<file path="src/rtl/axi_lite_arbiter.sv">
// Arbitrates NREQ simple-handshake requesters onto one AXI4-Lite master port, one transaction at a time.
// Optional macro ARB_ROUND_ROBIN_EN selects round-robin arbitration; otherwise fixed priority (lowest index).
module axi_lite_arbiter #(
  parameter int unsigned NREQ = 2,
  parameter logic [2:0]  PROT = 3'b000
) (
  input  logic                 clk,
  input  logic                 rstn,
  input  logic [NREQ-1:0]      req,
  input  logic [NREQ-1:0]      we,
  input  logic [32*NREQ-1:0]   addr,
  input  logic [32*NREQ-1:0]   wdata,
  input  logic [4*NREQ-1:0]    wstrb,
  output logic [NREQ-1:0]      done,
  output logic [31:0]          rdata,
  output logic [1:0]           resp,
  output logic [31:0]          axi_araddr,
  output logic                 axi_arvalid,
  input  logic                 axi_arready,
  output logic [2:0]           axi_arprot,
  input  logic [31:0]          axi_rdata,
  input  logic [1:0]           axi_rresp,
  input  logic                 axi_rvalid,
  output logic                 axi_rready,
  output logic [31:0]          axi_awaddr,
  output logic                 axi_awvalid,
  input  logic                 axi_awready,
  output logic [2:0]           axi_awprot,
  output logic [31:0]          axi_wdata,
  output logic [3:0]           axi_wstrb,
  output logic                 axi_wvalid,
  input  logic                 axi_wready,
  input  logic [1:0]           axi_bresp,
  input  logic                 axi_bvalid,
  output logic                 axi_bready
);

  localparam int unsigned IW = (NREQ > 1) ? $clog2(NREQ) : 1;

  typedef enum logic [2:0] {IDLE, RADDR, RDATA, WADDR, WRESP} state_t;

  state_t          state;
  logic [IW-1:0]   gnt;
  logic [IW-1:0]   win;
  logic [31:0]     sel_addr;
  logic [31:0]     sel_wdata;
  logic [3:0]      sel_wstrb;
  logic            sel_we;
  logic            aw_ok;
  logic            w_ok;

  assign axi_arprot = PROT;
  assign axi_awprot = PROT;

`ifdef ARB_ROUND_ROBIN_EN
  logic [IW-1:0] ptr;
  logic [IW-1:0] hi_win;
  logic [IW-1:0] lo_win;
  logic          hi_found;
  logic          lo_found;

  // First requester above the pointer wins; otherwise wrap to the lowest pending index.
  always_comb begin
    hi_win   = '0;
    lo_win   = '0;
    hi_found = 1'b0;
    lo_found = 1'b0;
    for (int unsigned i = 0; i < NREQ; i++) begin
      if (req[i] && (i > 32'(ptr)) && !hi_found) begin
        hi_win   = IW'(i);
        hi_found = 1'b1;
      end
      if (req[i] && !lo_found) begin
        lo_win   = IW'(i);
        lo_found = 1'b1;
      end
    end
    win = hi_found ? hi_win : lo_win;
  end
`else
  logic found;

  always_comb begin
    win   = '0;
    found = 1'b0;
    for (int unsigned i = 0; i < NREQ; i++) begin
      if (req[i] && !found) begin
        win   = IW'(i);
        found = 1'b1;
      end
    end
  end
`endif

  always_comb begin
    sel_addr  = '0;
    sel_wdata = '0;
    sel_wstrb = '0;
    sel_we    = 1'b0;
    for (int unsigned i = 0; i < NREQ; i++) begin
      if (IW'(i) == win) begin
        sel_addr  = addr[32*i +: 32];
        sel_wdata = wdata[32*i +: 32];
        sel_wstrb = wstrb[4*i +: 4];
        sel_we    = we[i];
      end
    end
  end

  // A channel counts as accepted once its valid has dropped or is being taken this cycle.
  assign aw_ok = !axi_awvalid || axi_awready;
  assign w_ok  = !axi_wvalid  || axi_wready;

  always_ff @(posedge clk or negedge rstn) begin
    if (!rstn) begin
      state       <= IDLE;
      gnt         <= '0;
      done        <= '0;
      rdata       <= '0;
      resp        <= '0;
      axi_araddr  <= '0;
      axi_arvalid <= 1'b0;
      axi_rready  <= 1'b0;
      axi_awaddr  <= '0;
      axi_awvalid <= 1'b0;
      axi_wdata   <= '0;
      axi_wstrb   <= '0;
      axi_wvalid  <= 1'b0;
      axi_bready  <= 1'b0;
`ifdef ARB_ROUND_ROBIN_EN
      ptr         <= IW'(NREQ - 1);
`endif
    end else begin
      done <= '0;
      case (state)
        IDLE: begin
          if (|req) begin
            gnt <= win;
`ifdef ARB_ROUND_ROBIN_EN
            ptr <= win;
`endif
            if (sel_we) begin
              axi_awaddr  <= sel_addr;
              axi_wdata   <= sel_wdata;
              axi_wstrb   <= sel_wstrb;
              axi_awvalid <= 1'b1;
              axi_wvalid  <= 1'b1;
              state       <= WADDR;
            end else begin
              axi_araddr  <= sel_addr;
              axi_arvalid <= 1'b1;
              state       <= RADDR;
            end
          end
        end
        RADDR: begin
          if (axi_arready) begin
            axi_arvalid <= 1'b0;
            axi_rready  <= 1'b1;
            state       <= RDATA;
          end
        end
        RDATA: begin
          if (axi_rvalid) begin
            rdata      <= axi_rdata;
            resp       <= axi_rresp;
            axi_rready <= 1'b0;
            done[gnt]  <= 1'b1;
            state      <= IDLE;
          end
        end
        WADDR: begin
          if (axi_awvalid && axi_awready) axi_awvalid <= 1'b0;
          if (axi_wvalid && axi_wready)   axi_wvalid  <= 1'b0;
          if (aw_ok && w_ok) begin
            axi_bready <= 1'b1;
            state      <= WRESP;
          end
        end
        WRESP: begin
          if (axi_bvalid) begin
            resp       <= axi_bresp;
            axi_bready <= 1'b0;
            done[gnt]  <= 1'b1;
            state      <= IDLE;
          end
        end
        default: state <= IDLE;
      endcase
    end
  end

endmodule

</file>
<file path="config.mk">
export PLATFORM = ihp-sg13g2
export DESIGN_NAME = axi_lite_arbiter
export DESIGN_NICKNAME = d
export VERILOG_FILES = /design/src/rtl/axi_lite_arbiter.sv
export SDC_FILE = /design/constraint.sdc
export NUM_CORES = 1
export LEC_CHECK = 0
export ABC_AREA = 1
export BUFFER_PORTS_ARGS = -buffer_cell sg13g2_buf_1
export CORE_UTILIZATION = 45
export CTS_CLUSTER_DIAMETER = 30
export CTS_CLUSTER_SIZE = 4
export DETAILED_ROUTE_END_ITERATION = 16
export PLACE_DENSITY = 0.79
export SLEW_MARGIN = 25
export SYNTH_ARGS = -nofsm -noshare
export SYNTH_HDL_FRONTEND = slang
export SYNTH_SLANG_ARGS = --single-unit
</file>
<file path="constraint.sdc">
create_clock -name clk -period 1.1 [get_ports clk]
set_input_delay 0.11 -clock clk [delete_from_list [all_inputs] [get_ports clk]]
set_output_delay 0.11 -clock clk [all_outputs]
set_load 0.005 [all_outputs]
</file>
# After elaboration in Yosys (flattened, before gate mapping)
# Cells that the tools add are included.
dict set report classes {
  n_addsub 0
  n_mul 0
  n_div 0
  magnitude_cmp 2
  eq_ne 13
  shift 0
  n_mux 37
  n_bitwise 1
  reduce_logical 28
}
# op n
set op_table {}
lappend op_table {{$mux 32} 2}
lappend op_table {{$ne 2x2->1 const B} 9}
lappend op_table {{$mux 1} 15}
lappend op_table {{$mux 3} 5}
lappend op_table {{$pmux 3 s5} 1}
lappend op_table {{$reduce_and 3->1} 5}
lappend op_table {{$reduce_and 4->1} 3}
lappend op_table {{$mux 2} 5}
lappend op_table {{$pmux 1 s2} 5}
lappend op_table {{$reduce_bool 2->1} 5}
lappend op_table {{$pmux 2 s2} 2}
lappend op_table {{$eq 3x2->1 const B} 2}
lappend op_table {{$logic_and 1x1->1} 5}
lappend op_table {{$reduce_and 5->1} 1}
lappend op_table {{$mux 4} 1}
lappend op_table {{$reduce_and 2->1} 2}
lappend op_table {{$eq 3x1->1 const B} 1}
lappend op_table {{$eq 3x3->1 const B} 1}
lappend op_table {{$logic_not 1->1} 3}
lappend op_table {{$logic_not 3->1} 1}
lappend op_table {{$logic_or 1x1->1} 2}
lappend op_table {{$lt 1x2->1 const B} 1}
lappend op_table {{$reduce_or 2->1} 1}
lappend op_table {{$demux 1 s1} 1}
lappend op_table {{other kinds (2)} 2}
dict set report word_totals {
  ff_bits 145
  latch_bits 0
  ramBits 0
  mem_bits_ro 0
  in_bits 183
  output_inout_bits 147
  elab_cells 95
  n_memories 0
}

# Longest topological paths before layout
dict set report depth {
  word_depth 8
  depth_mapped 11
  mapped_depth_nobuf 9
}

# Worst setup path before layout
# OpenSTA, ideal clock, no wires.
dict set report synth_timing {
  kind {flip-flop to flip-flop}
  start {register state[0]}
  end {register axi_awaddr[12]}
  setup_ps 126
  t_arrival_ps 919
  required_time_ps 974
  slack_ps 55
  stages_incl_launch_ff 11
  path_buffers 5
  synth_period_minus_slack_ps 1045
  path_cell_list {dfrbpq_1 buf_16 nor3_2 o21ai_1 buf_4 nor2b_2 buf_8 buf_16 buf_16 nand2_1 o21ai_1}
}
dict set report synth_between {
  elab_chain_cells 2
}
# item line
set synth_lines {}
lappend synth_lines {{start: declaration} 42} ;# state_t state;
lappend synth_lines {{start signal: assignment} 116} ;# state <= IDLE;
lappend synth_lines {{start signal: assignment} 148} ;# state <= WADDR;
lappend synth_lines {{start signal: assignment} 152} ;# state <= RADDR;
lappend synth_lines {{$logic_not 3->1} 135} ;# case (state)
lappend synth_lines {{$reduce_and 3->1 (no source line)} -}
lappend synth_lines {{end signal: assignment} 143} ;# axi_awaddr <= sel_addr;
lappend synth_lines {{end: declaration} 25} ;# output logic [31:0] axi_awaddr,
# No other way between the ends.
# A chain may end at the register's enable or synchronous reset.

# Final worst setup path
dict set report layout_timing {
  start {register state[0]}
  end {register axi_araddr[21]}
}
dict set report layout_between {
  elab_chain_cells 2
}
# item line
set layout_lines {}
lappend layout_lines {{$logic_not 3->1} 135}
lappend layout_lines {{$reduce_and 3->1 (no source line)} -}
lappend layout_lines {{end signal: assignment} 150} ;# axi_araddr <= sel_addr;
lappend layout_lines {{end: declaration} 17} ;# output logic [31:0] axi_araddr,
# No other way between the ends.

==> run_results.csv <==
group,metric,value,unit
run_status,status,"complete, but fails checks",
run_status,violations,"fanout limit",
final_layout,final_area,18500,µm²
cts,cts_buffers,49,
routing,wl_metal2,17800,µm
sta,fin_crit,1.08,ns
pwr,switching_share,23.9,%
grt,grt_pass1_vias,6781,
floorplan,start_util,46.6,%
place,io_buffer_count,323,
critical_path,reg2reg_depth,9,
place,gp_congestion,0.615,
place,hpwl,23800,µm
critical_path,worst_r2r_endpoint,"axi_araddr[21]",
critical_path,timing.rr.start,"state[0]",
critical_path,crit_required,1.31,ns
yosys,yosysTopAreaCell,"dfrbpq_1",
routing,ant_nets,0,
cts,cts_tree,"done",
yosys,ys_ff_latch,145,
routing,post-route-drc-count,0,
pwr,ir_drop,17.1,mV
pwr,p_sw,0.00564,W
yosys,syn_inst,667,
grt,grt_overflow,0,
pwr,seq_power_share,48.6,%
pwr,combPwrFrac,25.1,%
cts,clock_latency,0.36,ns
yosys,ys_types,25,
sta,finalClockSkew,0.00739,ns
yosys,synthMuxAreaShare,9.18,%
sta,hold_viol_final,0,
floorplan,io_pins,330,
sta,fmax,0.924,GHz
yosys,synth_compound_area_share,11.4,%
cts,ctsHtreeMaxLevel,5,
pwr,p_int,0.0179,W
critical_path,cp_max_fo,8,
yosys,ys_seq_area_share,56.1,%
pwr,power.density,1270,nW/µm²
place,placed_cell_area,15500,µm²
yosys,synth_comb_area_leader,"simple AND/OR/NAND/NOR gates",
sta,slew_viol_final,0,
final_layout,fin_nets,1373,
floorplan,core-area,27200,µm²
sta,rsz0062_at_grt,"true",
routing,wire_per_inst,27.9,µm
final_layout,final_common_cell,"buf_1",
yosys,synth_xor_area_share,0,%
yosys,synthSimpleGateAreaFrac,12.6,%
critical_path,start_kind,"flop",
routing,drt-vias-per-instance,5.44,
grt,grt_usage,10.6,%
floorplan,row_count,43,
worst_hold_path,hold_path_class,"input pin to flop",
yosys,avgSynthCellArea,19.0,µm²
routing,wl_metal4,978,µm
floorplan,die_h,203,µm
grt,grt_pass1_wl,50000,µm
yosys,yosys.area.top_type_share,56.1,%
floorplan,dieArea,41100,µm²
floorplan,nWellTaps,0,
pwr,p_leak,730,nW
cts,cts_sinks,145,
pwr,power.share.clock,26.4,%
run,maxCapViolations,0,
floorplan,die_w,203,µm
sta,worst_pin_slew,0.238,ns
routing,firstDrtPassIters,4,
routing,metal3_length,14700,µm
final_layout,fin_util,68.3,%
yosys,synth_area_leaders,"dfrbpq_1 56%, mux2_1 9.2%, o21ai_1 7.7%, nand2_1 3.9%, inv_1 3.1%",
routing,top_layer_used,"Metal5",
critical_path,cp-end-kind,"flop",
final_layout,n_fill_cell,1157,
cts,clockBufferDepth,3,
sta,drv_fanout,1,
yosys,synth_warnings,1,
sta,setup_viol,0,
worst_hold_path,hold_path_depth,3,
worst_hold_path,hold_path_startpoint,"wdata[37]",
critical_path,arrival,1.30,ns
worst_hold_path,holdPathEnd,"axi_wdata[5]",
sta,max_slew_margin,90.5,%
cts,clk_transition_reported_paths,0.03,ns
final_layout,antenna_cells,0,
routing,vias,6550,
grt,grt_max_degree,17,
grt,antenna_found_initial,0,
critical_path,ff2ff_setup_slack,0.02,ns
routing,drt-initial-drc-count,389,
final_layout,syn_to_final_growth,46.5,%
routing,wirelength,33600,µm
final_layout,drive_gt1_share,16.3,%
sta,post-route-period-util,98.4,%
yosys,netlist_area,12700,µm²
cts,cts-root-buf,"buf_8",
critical_path,crit_type,"flop to flop",
final_layout,layout_common_cells,"359 x buf_1, 144 x dfrbpq_1, 107 x o21ai_1",
==> cell usage after synthesis (all sizes together) <==
| cell | number |
|---|---|
| nand2b | 39 |
| nand3 | 5 |
| nor2 | 44 |
| nor2b | 3 |
| nor3 | 3 |
| tielo | 1 |
| o21ai | 107 |
| dfrbpq | 145 |
| a22oi | 1 |
| a21oi | 39 |
| nand2 | 90 |
| nand3b | 2 |
| inv | 76 |
| buf | 48 |
| mux2 | 64 |
==> timing repair <==
item,4_1_cts,5_1_grt
endpoints found under the setup margin,18,56
hold buffers,77,0
endpoints found under the hold margin,62,0
gates resized for setup,7,26
setup buffers,2,7
pin swaps,0,3
==> routing by layer <==
metal / global-route usage, % / vias up
Metal1: - / 3332
Metal4: 0.151 / 9
Metal3: 16.9 / 170
Metal2: 26.5 / 3039
Metal5: 0 / -
==> per-stage QoR <==
step                hold slack (ns)  total power, W  cells  worst slack, ns  setup TNS (ns)
finish                      0.00639          0.0236   1203           0.0173               0
global route                0.00595          0.0247   1203          -0.0218         -0.0728
CTS                     0.000000111          0.0234   1197         -0.00214        -0.00214
detailed placement            0.261          0.0169   1054           -0.189           -1.55
global placement              0.257          0.0167   1052           0.0119               0
floorplan                     0.189          0.0145    672           0.0550               0
==> power by group through the flow <==
stage          clock network [W]  registers [W]  logic (W)
5_1_grt                  0.00654         0.0116    0.00649
3_3_place_gp                   0         0.0114    0.00528
2_1_floorplan                  0         0.0114    0.00311
4_1_cts                  0.00626         0.0114    0.00570
6_report                 0.00622         0.0115    0.00591
3_5_place_dp                   0         0.0114    0.00543
==> critical path, cell delays in order (launching register included) <==
cell	delay, ns
dfrbpq_1	0.19
nor3_2	0.10
o21ai_1	0.10
buf_2	0.11
nor2_2	0.06
buf_8	0.10
buf_8	0.08
buf_8	0.08
nand2_2	0.05
o21ai_1	0.07
==> final cells by class <==
| class | count | area [µm²] | area share (%) |
|---|---|---|---|
| Sequential cell | 145 | 7110 | 38.3 |
| Timing Repair Buffer | 515 | 5160 | 27.8 |
| Multi-Input combinational cell | 397 | 4220 | 22.8 |
| Clock buffer | 49 | 1500 | 8.12 |
| Inverter | 76 | 419 | 2.26 |
| Clock inverter | 15 | 81.6 | 0.441 |
| Tie cell | 6 | 43.5 | 0.235 |
==> cells by family after synthesis <==
| group | after synthesis |
|---|---|
| other | 1 |
| buffers and inverters | 124 |
| flip-flops | 145 |
| AO/OA/AOI/OAI | 147 |
| AND/OR/NAND/NOR | 186 |
| multiplexers | 64 |
==> worst max-delay path by stage <==
stage	cells after the start	to	slack (ns)	start
finish	9	axi_araddr[21]	0.02	state[0]
global route	9	axi_araddr[27]	-0.02	state[1]
CTS	9	axi_araddr[21]	-0.002	state[2]
detailed placement	12	axi_wdata[26]	-0.19	req[0]
global placement	10	axi_awaddr[14]	0.01	req[0]
floorplan	10	axi_awaddr[12]	0.06	state[0]
==> registers in the layout (all words and copies together) (netlist names) <==
register     flops
axi_araddr      32
axi_arvalid      1
axi_awaddr      32
axi_awvalid      1
axi_bready       1
axi_rready       1
axi_wdata       32
axi_wstrb        4
axi_wvalid       1
done             2
gnt              1
rdata           32
resp             2
state            3
No activity file was read; power rests on OpenSTA's default activity.
